## config.mk

```make
export PLATFORM = asap7
export DESIGN_NAME = mem_arbiter_flat
export DESIGN_NICKNAME = d
export VERILOG_FILES = /design/src/rtl/mem_arbiter_if.sv /design/src/rtl/mem_arbiter.sv /design/src/flat_wrapper.sv
export SDC_FILE = /design/constraint.sdc
export NUM_CORES = 1
export LEC_CHECK = 0
export BUFFER_PORTS_ARGS = -buffer_cell BUFx2_ASAP7_75t_R
export CAP_MARGIN = 5
export CORE_MARGIN = 1
export CORE_UTILIZATION = 32
export CORNER = WC
export DETAILED_ROUTE_END_ITERATION = 6
export PLACE_DENSITY = 0.8
export SETUP_SLACK_MARGIN = 40.0
export SYNTH_ARGS = -nofsm -noshare
export SYNTH_HDL_FRONTEND = slang
export SYNTH_SLANG_ARGS = --single-unit
```

## constraint.sdc

```tcl
# times in ps, capacitances in fF
create_clock -name clk -period 370 [get_ports clk]
set_input_delay 74 -clock clk [delete_from_list [all_inputs] [get_ports clk]]
set_output_delay 74 -clock clk [all_outputs]
set_load 0.5 [all_outputs]
```

## src/rtl/mem_arbiter_if.sv

```systemverilog
// Bus bundle between the two requesters, the arbiter and the synchronous memory port.
// The slave modport is the arbiter's view; master is the view of the surrounding system.
interface mem_arbiter_if #(
    parameter int AW = 16,
    parameter int DW = 8
);
    logic          cpu_req;
    logic          cpu_we;
    logic [AW-1:0] cpu_addr;
    logic [DW-1:0] cpu_wdata;
    logic          cpu_gnt;
    logic          cpu_rvalid;
    logic [DW-1:0] cpu_rdata;

    logic          dma_req;
    logic          dma_we;
    logic [AW-1:0] dma_addr;
    logic [DW-1:0] dma_wdata;
    logic          dma_gnt;
    logic          dma_rvalid;
    logic [DW-1:0] dma_rdata;

    logic [AW-1:0] mem_addr;
    logic          mem_we;
    logic [DW-1:0] mem_wdata;
    logic [DW-1:0] mem_rdata;

    logic          dma_pri;

    modport slave (
        input  cpu_req, cpu_we, cpu_addr, cpu_wdata,
        input  dma_req, dma_we, dma_addr, dma_wdata,
        input  mem_rdata,
        output cpu_gnt, cpu_rvalid, cpu_rdata,
        output dma_gnt, dma_rvalid, dma_rdata,
        output mem_addr, mem_we, mem_wdata,
        output dma_pri
    );

    modport master (
        output cpu_req, cpu_we, cpu_addr, cpu_wdata,
        output dma_req, dma_we, dma_addr, dma_wdata,
        output mem_rdata,
        input  cpu_gnt, cpu_rvalid, cpu_rdata,
        input  dma_gnt, dma_rvalid, dma_rdata,
        input  mem_addr, mem_we, mem_wdata,
        input  dma_pri
    );
endinterface

```

## src/rtl/mem_arbiter.sv

```systemverilog
// Two-port memory arbiter: CPU has priority, a wait counter forces a bounded DMA burst
// so the DMA port always makes progress. Read data returns one cycle after grant.
module mem_arbiter #(
    parameter int AW        = 16,
    parameter int DW        = 8,
    parameter int MAX_WAIT  = 3,
    parameter int MAX_BURST = 4
) (
    input  logic           clk,
    input  logic           rst_n,
    mem_arbiter_if.slave   arb_if
);
    typedef enum logic [0:0] {
        CPU_PRI   = 1'b0,
        DMA_BURST = 1'b1
    } state_e;

    localparam logic [3:0] WAIT_LAST  = 4'(MAX_WAIT - 1);
    localparam logic [3:0] WAIT_SAT   = 4'(MAX_WAIT);
    localparam logic [3:0] BURST_LAST = 4'(MAX_BURST - 1);

    state_e        state_q, state_d;
    logic [3:0]    wait_cnt_q, wait_cnt_d;
    logic [3:0]    burst_cnt_q, burst_cnt_d;
    logic          cpu_rvalid_q, dma_rvalid_q, dma_pri_q;

    logic          cpu_gnt, dma_gnt;
    logic [AW-1:0] mem_addr_mux;
    logic [DW-1:0] mem_wdata_mux;

    // Grants are combinational and forced low while reset is held.
    always_comb begin
        cpu_gnt = 1'b0;
        dma_gnt = 1'b0;
        if (rst_n) begin
            case (state_q)
                CPU_PRI: begin
                    cpu_gnt = arb_if.cpu_req;
                    dma_gnt = arb_if.dma_req & ~arb_if.cpu_req;
                end
                DMA_BURST: begin
                    dma_gnt = arb_if.dma_req;
                    cpu_gnt = arb_if.cpu_req & ~arb_if.dma_req;
                end
                default: begin
                    cpu_gnt = 1'b0;
                    dma_gnt = 1'b0;
                end
            endcase
        end
    end

    always_comb begin
        state_d     = state_q;
        wait_cnt_d  = wait_cnt_q;
        burst_cnt_d = burst_cnt_q;
        case (state_q)
            CPU_PRI: begin
                // Idle-CPU DMA grants here never count toward a burst.
                burst_cnt_d = 4'd0;
                if (arb_if.dma_req && !dma_gnt) begin
                    if (wait_cnt_q >= WAIT_LAST) begin
                        state_d    = DMA_BURST;
                        wait_cnt_d = 4'd0;
                    end else if (wait_cnt_q != WAIT_SAT) begin
                        wait_cnt_d = wait_cnt_q + 4'd1;
                    end
                end else begin
                    wait_cnt_d = 4'd0;
                end
            end
            DMA_BURST: begin
                wait_cnt_d = 4'd0;
                if (!arb_if.dma_req) begin
                    state_d     = CPU_PRI;
                    burst_cnt_d = 4'd0;
                end else if (dma_gnt) begin
                    if (burst_cnt_q >= BURST_LAST) begin
                        state_d     = CPU_PRI;
                        burst_cnt_d = 4'd0;
                    end else begin
                        burst_cnt_d = burst_cnt_q + 4'd1;
                    end
                end
            end
            default: begin
                state_d     = CPU_PRI;
                wait_cnt_d  = 4'd0;
                burst_cnt_d = 4'd0;
            end
        endcase
    end

    always_ff @(posedge clk or negedge rst_n) begin
        if (!rst_n) begin
            state_q      <= CPU_PRI;
            wait_cnt_q   <= 4'd0;
            burst_cnt_q  <= 4'd0;
            cpu_rvalid_q <= 1'b0;
            dma_rvalid_q <= 1'b0;
            dma_pri_q    <= 1'b0;
        end else begin
            state_q      <= state_d;
            wait_cnt_q   <= wait_cnt_d;
            burst_cnt_q  <= burst_cnt_d;
            cpu_rvalid_q <= cpu_gnt & ~arb_if.cpu_we;
            dma_rvalid_q <= dma_gnt & ~arb_if.dma_we;
            // Debug flag lags the state by one cycle.
            dma_pri_q    <= (state_q == DMA_BURST);
        end
    end

    // CPU drives the memory port by default, even with no grant.
    always_comb begin
        mem_addr_mux  = arb_if.cpu_addr;
        mem_wdata_mux = arb_if.cpu_wdata;
        if (dma_gnt) begin
            mem_addr_mux  = arb_if.dma_addr;
            mem_wdata_mux = arb_if.dma_wdata;
        end
    end

    assign arb_if.cpu_gnt    = cpu_gnt;
    assign arb_if.dma_gnt    = dma_gnt;
    assign arb_if.mem_addr   = mem_addr_mux;
    assign arb_if.mem_wdata  = mem_wdata_mux;
    assign arb_if.mem_we     = (cpu_gnt & arb_if.cpu_we) | (dma_gnt & arb_if.dma_we);
    assign arb_if.cpu_rvalid = cpu_rvalid_q;
    assign arb_if.dma_rvalid = dma_rvalid_q;
    assign arb_if.cpu_rdata  = arb_if.mem_rdata;
    assign arb_if.dma_rdata  = arb_if.mem_rdata;
    assign arb_if.dma_pri    = dma_pri_q;
endmodule

```

## src/flat_wrapper.sv

```systemverilog
// flat-port wrapper written by rule: the top's interface ports become plain ports
module mem_arbiter_flat 
#(
    parameter int AW        = 16,
    parameter int DW        = 8,
    parameter int MAX_WAIT  = 3,
    parameter int MAX_BURST = 4
)
  (clk, rst_n, arb_if_cpu_req, arb_if_cpu_we, arb_if_cpu_addr, arb_if_cpu_wdata, arb_if_dma_req, arb_if_dma_we, arb_if_dma_addr, arb_if_dma_wdata, arb_if_mem_rdata, arb_if_cpu_gnt, arb_if_cpu_rvalid, arb_if_cpu_rdata, arb_if_dma_gnt, arb_if_dma_rvalid, arb_if_dma_rdata, arb_if_mem_addr, arb_if_mem_we, arb_if_mem_wdata, arb_if_dma_pri);
  mem_arbiter_if #(.AW(AW), .DW(DW)) arb_if_i ();
  input  logic clk;
  input  logic rst_n;
  input wire logic [$bits(arb_if_i.cpu_req)-1:0] arb_if_cpu_req;
  input wire logic [$bits(arb_if_i.cpu_we)-1:0] arb_if_cpu_we;
  input wire logic [$bits(arb_if_i.cpu_addr)-1:0] arb_if_cpu_addr;
  input wire logic [$bits(arb_if_i.cpu_wdata)-1:0] arb_if_cpu_wdata;
  input wire logic [$bits(arb_if_i.dma_req)-1:0] arb_if_dma_req;
  input wire logic [$bits(arb_if_i.dma_we)-1:0] arb_if_dma_we;
  input wire logic [$bits(arb_if_i.dma_addr)-1:0] arb_if_dma_addr;
  input wire logic [$bits(arb_if_i.dma_wdata)-1:0] arb_if_dma_wdata;
  input wire logic [$bits(arb_if_i.mem_rdata)-1:0] arb_if_mem_rdata;
  output wire logic [$bits(arb_if_i.cpu_gnt)-1:0] arb_if_cpu_gnt;
  output wire logic [$bits(arb_if_i.cpu_rvalid)-1:0] arb_if_cpu_rvalid;
  output wire logic [$bits(arb_if_i.cpu_rdata)-1:0] arb_if_cpu_rdata;
  output wire logic [$bits(arb_if_i.dma_gnt)-1:0] arb_if_dma_gnt;
  output wire logic [$bits(arb_if_i.dma_rvalid)-1:0] arb_if_dma_rvalid;
  output wire logic [$bits(arb_if_i.dma_rdata)-1:0] arb_if_dma_rdata;
  output wire logic [$bits(arb_if_i.mem_addr)-1:0] arb_if_mem_addr;
  output wire logic [$bits(arb_if_i.mem_we)-1:0] arb_if_mem_we;
  output wire logic [$bits(arb_if_i.mem_wdata)-1:0] arb_if_mem_wdata;
  output wire logic [$bits(arb_if_i.dma_pri)-1:0] arb_if_dma_pri;
  assign arb_if_i.cpu_req = arb_if_cpu_req;
  assign arb_if_i.cpu_we = arb_if_cpu_we;
  assign arb_if_i.cpu_addr = arb_if_cpu_addr;
  assign arb_if_i.cpu_wdata = arb_if_cpu_wdata;
  assign arb_if_i.dma_req = arb_if_dma_req;
  assign arb_if_i.dma_we = arb_if_dma_we;
  assign arb_if_i.dma_addr = arb_if_dma_addr;
  assign arb_if_i.dma_wdata = arb_if_dma_wdata;
  assign arb_if_i.mem_rdata = arb_if_mem_rdata;
  assign arb_if_cpu_gnt = arb_if_i.cpu_gnt;
  assign arb_if_cpu_rvalid = arb_if_i.cpu_rvalid;
  assign arb_if_cpu_rdata = arb_if_i.cpu_rdata;
  assign arb_if_dma_gnt = arb_if_i.dma_gnt;
  assign arb_if_dma_rvalid = arb_if_i.dma_rvalid;
  assign arb_if_dma_rdata = arb_if_i.dma_rdata;
  assign arb_if_mem_addr = arb_if_i.mem_addr;
  assign arb_if_mem_we = arb_if_i.mem_we;
  assign arb_if_mem_wdata = arb_if_i.mem_wdata;
  assign arb_if_dma_pri = arb_if_i.dma_pri;
  mem_arbiter #(.AW(AW), .DW(DW), .MAX_WAIT(MAX_WAIT), .MAX_BURST(MAX_BURST)) u_core (.clk(clk), .rst_n(rst_n), .arb_if(arb_if_i));
endmodule
```

==> results of run 1 <==
## per-stage QoR
stage                     TNS, ps  cells  hold WS (ps)  cell area (µm²)  setup WS, ps
final                        -977    234          32.0             19.5         -44.4
after global routing        -1263    234          31.2             19.5         -55.1
after CTS                   -1041    234          31.9             19.1         -43.3
after detailed placement        0    228          94.3             18.4          13.9
after global placement          0    228          94.0             18.4          15.0
after floorplan                 0    115          45.8             12.2          14.2
## sequential cells by signal, indices dropped and copies added, names as in the netlist
signal,cells
u_core.burst_cnt_q,2
u_core.arb_if.dma_rvalid,1
u_core.wait_cnt_q,2
u_core.arb_if.dma_pri,1
u_core.arb_if.cpu_rvalid,1
u_core.state_q,1
## worst min-delay path by stage
stage	from	endpoint	slack, ps	cells after the start
3_5_place_dp	arb_if_dma_we	u_core.arb_if.dma_rvalid	94	2
4_1_cts	arb_if_dma_we	u_core.arb_if.dma_rvalid	32	2
3_3_place_gp	arb_if_dma_we	u_core.arb_if.dma_rvalid	94	2
6_report	arb_if_dma_we	u_core.arb_if.dma_rvalid	32	2
5_1_grt	arb_if_dma_we	u_core.arb_if.dma_rvalid	31	2
2_1_floorplan	rst_n	u_core.arb_if.cpu_rvalid	46	0
## what timing repair did
action / 4_1_cts / 5_1_grt
gates resized for setup: 18 / 21
setup endpoints to repair: 27 / 27
pin swaps: 2 / 13
endpoints found under the hold margin: 0 / 0
gates cloned: 1 / 0
setup buffers: 2 / 0
## layout make-up
cell class,instances,area share (%)
Clock buffer,3,1.12
Sequential cell,8,15.6
Tap cell,44,6.59
Inverter,9,2.32
Timing Repair Buffer,96,40.5
Tie cell,8,1.80
Multi-Input combinational cell,66,32.1
## kinds of logic (layout without fill, tap and decap cells)
group / after synthesis / in the layout / synth area share, %
AND/OR/NAND/NOR: 35 / 35 / 28.5
buffers and inverters: 33 / 108 / 20.0
AO/OA/AOI/OAI: 30 / 30 / 23.7
flip-flops: 8 / 8 / 26.0
other: 1 / 8 / 0.375
XOR/XNOR: 1 / 1 / 1.38
## power by group
part | switching (mW) | leakage (nW) | internal (mW)
combinational | 0.0186 | 211 | 0.0296
clock | 0.00627 | 2.83 | 0.00643
sequential | 0.00178 | 15.6 | 0.0171
## synth_stat cells
cell type     n  area share (%)
BUFx6f        1             1.3
AND5x1        2             2.0
DFFASRHQNx1   8              26
AND4x2        1             1.0
OR3x1         1            0.75
OAI21x1       1             1.0
OR2x2         1            0.75
TIEHIx1       1            0.38
BUFx3         6             4.5
AND3x1       25              19
AO21x1       25              19
AOI21x1       1             1.0
AND2x4        1             1.3
BUFx2        17              11
OA211x2       2             2.0
AO32x1        1             1.0
INVx1         7             2.6
INVx2         2             1.0
NAND2x2       2             2.5
NOR2x1        1            0.75
AND2x2        1            0.75
XNOR2x2       1             1.4
## metal layers
layer | vias up | wire [µm] | part of all wire (%) | GRT usage [%]
M2 | 611 | 96 | 26 | 10.0
M4 | 66 | 65 | 18 | 6.23
M7 | - | 0 | 0 | 0
M3 | 117 | 159 | 43 | 12.9
M6 | 0 | 1 | 0.27 | 0.399
M1 | 514 | - | - | -
M5 | 9 | 44 | 12 | 5.09
==> reports/qor.txt, run 1 <==
WL/cell = 1.57 µm
Gr usage total = 6.87%
Required @ worst endpoint = 296 ps
Final ANT Viol Nets = 0
Clk_skew = 3.12 ps
Worst path cell trace = NAND2x2 > BUFx6f > AND3x1 > AO21x1 > BUFx3
CTS tree = built
Die Height = 8.04 µm
RSZ-0062 raised after global routing = true
Peak supply drop = 0.964 mV
Clock buffer count from CTS = 3
Initial DRC count = 18
Share of layout cells above drive strength 1 = 58.4%
Vias = 1317
Final net count = 254
# hold bufs at CTS = 0
Core area = 35.6 µm²
Final Max Tran Viols = 0
Initial core utilization = 32.8%
Clk slew on worst S/H paths = 23 ps
Flop and latch count out of synthesis = 8
# clock sinks = 8
Reg-to-Reg End = u_core.arb_if.dma_rvalid
P per Cell Area = 4110 nW/µm²
Status = finished, violations left
I/O Buffers = 83
Reg area = 3.03 µm²
Leakage power = 230 nW
Failing checks = negative setup slack
Fin worst setup slack = -44.4 ps
Minimum clock period after layout = 414 ps
CP Capture Type = output port
Worst Path Arrival = 340 ps
Max Cap Viol = 0
Mapped Cells = 108
Tot Pwr = 80.1 µW
Netlist cell types = 22
Largest net degree at the start of global routing = 16
CTS max path bufs = 2
CP Class = reg -> out
Sequential fraction of the synthesis area = 26.0%
GP Congestion = 0.587
Vias in the first global route = 1362
Hold crit path type = in -> reg
Ports = 108
F_max = 2410 MHz
CP max stage delay = 106 ps
R2r startpoint = u_core.state_q
Hold Violations, Final = 0
Htree depth = 1
Commonest non-fill, non-tap cell in the layout = BUFx2
Routed vias/inst = 5.63
CP max FO = 9
Drc violations = 0
Critical path destination = arb_if_mem_addr[3]
Most frequent cells in the layout = BUFx2 (64), BUFx3 (28), AND3x1 (25), AO21x1 (25)
First-pass GRT wire length = 571 µm
FF-to-FF path depth = 5
Worst-Margin Slew = 68.5 ps
Grt ovf = 0
Final WL = 367 µm
Critical path buffer and inverter count = 2
CP startpoint = u_core.state_q
First drt pass iteration count = 2
Antenna fix cells = 0
R2r setup slk = 76 ps
Layout area overhead = 67.0%
Yosys warnings = 1
CP delay by family, top = flip-flops
Slowest cell on crit path = DFFASRHQNx1
Endpoints failing setup = 27
Rel. slew slack = 78.6%
Post-Syn Area = 11.7 µm²
Multi-input gate area = 6.25 µm²
Die width = 8.04 µm
FILL cells = 214
Core Rows = 22
Crit share post-route = 112%
Core Util, Final = 54.7%
Die Area = 64.6 µm²
Clock latency on the worst-skew pair = 54 ps
Root Buffer Master = BUFx2
Critical Path Stages = 5
Startpoint Class = register
DPL Wire Length = 311 µm
Synth Area per Inst = 0.108 µm²
No activity file was read; power rests on OpenSTA's default activity.
==> run 2, diff against run 1 <==
Settings changed: GPL_TIMING_DRIVEN from default to 0.
==> run 2 against run 1 <==
  * The flow still finishes with violations (negative setup slack)
  * Maximum frequency is 3.8% lower
  * Critical path depth stayed put
  * Via count is 10% higher
==> reports/qor.txt, run 2 (synthesis results as in run 1) <==
Hold Violations, Final = 0 (unchanged)
Vias in the first global route = 1455 (+6.8%)
FF-to-FF path depth = 5 (unchanged)
Leakage power = 269 nW (+17%)
CTS max path bufs = 2 (unchanged)
Crit share post-route = 116% (+4.5 points)
Status = finished, violations left
Core Rows = 22 (unchanged)
CP max FO = 4 (-5)
Largest net degree at the start of global routing = 13 (-3)
Top Registers = u_core.burst_cnt_q: 2 flops, u_core.wait_cnt_q: 2 flops
WL/cell = 1.42 µm (-9.7%)
Most frequent cells in the layout = BUFx2 (100), AND3x1 (25), AO21x1 (25), BUFx3 (25), BUFx6f (9)
Clk_skew = 3.54 ps (+0.418 ps)
Final WL = 381 µm (+3.8%)
Required @ worst endpoint = 296 ps (about the same)
Initial DRC count = 33 (+15)
# hold bufs at CTS = 0 (unchanged)
Startpoint Class = register
RSZ-0062 raised after global routing = true
# clock sinks = 8 (unchanged)
P per Cell Area = 3850 nW/µm² (-6.3%)
Failing checks = negative setup slack
Layout area overhead = 89.7%
Wire length on M4 = 66 µm (+1.5%)
Max Cap Viol = 0 (unchanged)
Htree depth = 1 (unchanged)
Worst Path Arrival = 357 ps (+16 ps)
Hold_ws = 19.4 ps (-12.6 ps)
First drt pass iteration count = 3 (+1)
Die width = 8.04 µm (unchanged)
Multi-input gate area = 6.25 µm² (unchanged)
Commonest non-fill, non-tap cell in the layout = BUFx2
CTS tree = built
CP Capture Type = output port
Clock latency on the worst-skew pair = 55 ps (about the same)
Vias = 1453 (+10%)
Minimum clock period after layout = 431 ps (+16.5 ps)
Fin worst setup slack = -60.9 ps (-16.5 ps)
Tot Pwr = 85.2 µW (+6.4%)
DP Area = 20.7 µm² (+13%)
F_max = 2320 MHz (-3.8%)
Drc violations = 0 (unchanged)
FILL cells = 209 (-2.3%)
DPL Wire Length = 330 µm (+6.2%)
Root Buffer Master = BUFx2
Core area = 35.6 µm² (unchanged)
Clock buffer count from CTS = 3 (unchanged)
Die Area = 64.6 µm² (unchanged)
Gr usage total = 7.05% (+0.18 points)
Final ANT Viol Nets = 0 (unchanged)
GP Congestion = 0.549 (-6.5%)
Worst-Margin Slew = 78.1 ps (+9.63 ps)
First-pass GRT wire length = 601 µm (+5.3%)
Hold crit path type = in -> async
Grt ovf = 0 (unchanged)
Final net count = 289 (+14%)
Antenna fix cells = 0 (unchanged)
Reg area = 3.03 µm² (unchanged)
Initial core utilization = 32.8% (unchanged)
I/O Buffers = 99 (+19%)
M3 wire len = 153 µm (-3.8%)
R2r startpoint = u_core.state_q
Endpoints failing setup = 27 (unchanged)
Setup TNS = -1426 ps (-448 ps)
Fin area = 22.1 µm² (+14%)
M2 WL = 101 µm (+5.2%)
CP Class = reg -> out
Reg-to-Reg End = u_core.arb_if.dma_rvalid
R2r setup slk = 60 ps (-16 ps)
Ports = 108 (unchanged)
Die Height = 8.04 µm (unchanged)
Share of layout cells above drive strength 1 = 64.4% (+6.0 points)
Routed vias/inst = 5.40 (-4.0%)
Final Max Tran Viols = 0 (unchanged)
Core Util, Final = 62.2% (+7.5 points)
Rel. slew slack = 75.6% (-3.0 points)
Peak supply drop = 1.24 mV (+29%)
Clk slew on worst S/H paths = 24 ps (about the same)
==> run 2: cell count changes in the layout (fill, tap and decap cells not counted), sizes merged <==
cell,delta
BUF,+35
==> run 2: where the power goes <==
group	total (mW)	switching, mW	internal, mW
Clock	0.0131	0.00663	0.00644
Sequential	0.0192	0.00207	0.0171
Combinational	0.0529	0.0192	0.0335
Total	0.0852	0.0279	0.0571
==> run 2: worst max-delay path: stages, from the launching register on <==
cell,delay [ps]
DFFASRHQNx1,115
OA211x2,62
BUFx6f,29
AO32x1,43
BUFx3,28
BUFx3,25
==> run 2: area by class of cell <==
type / count / share of cell area (%)
Multi-Input combinational cell: 66 / 28.3
Tie cell: 8 / 1.58
Inverter: 9 / 1.91
Timing Repair Buffer: 107 / 38.1
Tap cell: 44 / 5.80
Buffer: 24 / 9.68
Clock buffer: 3 / 0.988
Sequential cell: 8 / 13.7
==> run 2: per-layer routing <==
layer  GRT usage (%)  vias up  share of wire (%)
M7                 0        -                  0
M6                 0        0                  0
M5              6.61        0                 15
M4              6.17       67                 17
M3              11.8      152                 40
M2              11.1      650                 27
M1                 -      584                  -
==> run 2: worst max-delay path by stage <==
stage / slack (ps) / to / from / cells after the start
3_3_place_gp: -39 / arb_if_mem_addr[3] / u_core.state_q / 5
5_1_grt: -71 / arb_if_mem_addr[10] / u_core.state_q / 5
6_report: -61 / arb_if_mem_we / u_core.state_q / 5
2_1_floorplan: 14 / arb_if_mem_addr[10] / u_core.state_q / 4
3_5_place_dp: -37 / arb_if_mem_addr[3] / u_core.state_q / 5
4_1_cts: -62 / arb_if_mem_we / u_core.state_q / 5
==> run 2: stage by stage <==
step | instances | setup slack, ps
final | 269 | -60.9
after global routing | 269 | -71.1
after global placement | 258 | -38.7
after CTS | 268 | -61.8
after floorplan | 115 | 14.2
after detailed placement | 258 | -36.9
==> run 2: what timing repair did <==
item                                    in CTS  in global routing
pin swaps                                    2                  5
gates cloned                                 1                  0
setup buffers                                6                  1
endpoints found under the setup margin      27                 27
gates resized for setup                     20                 11
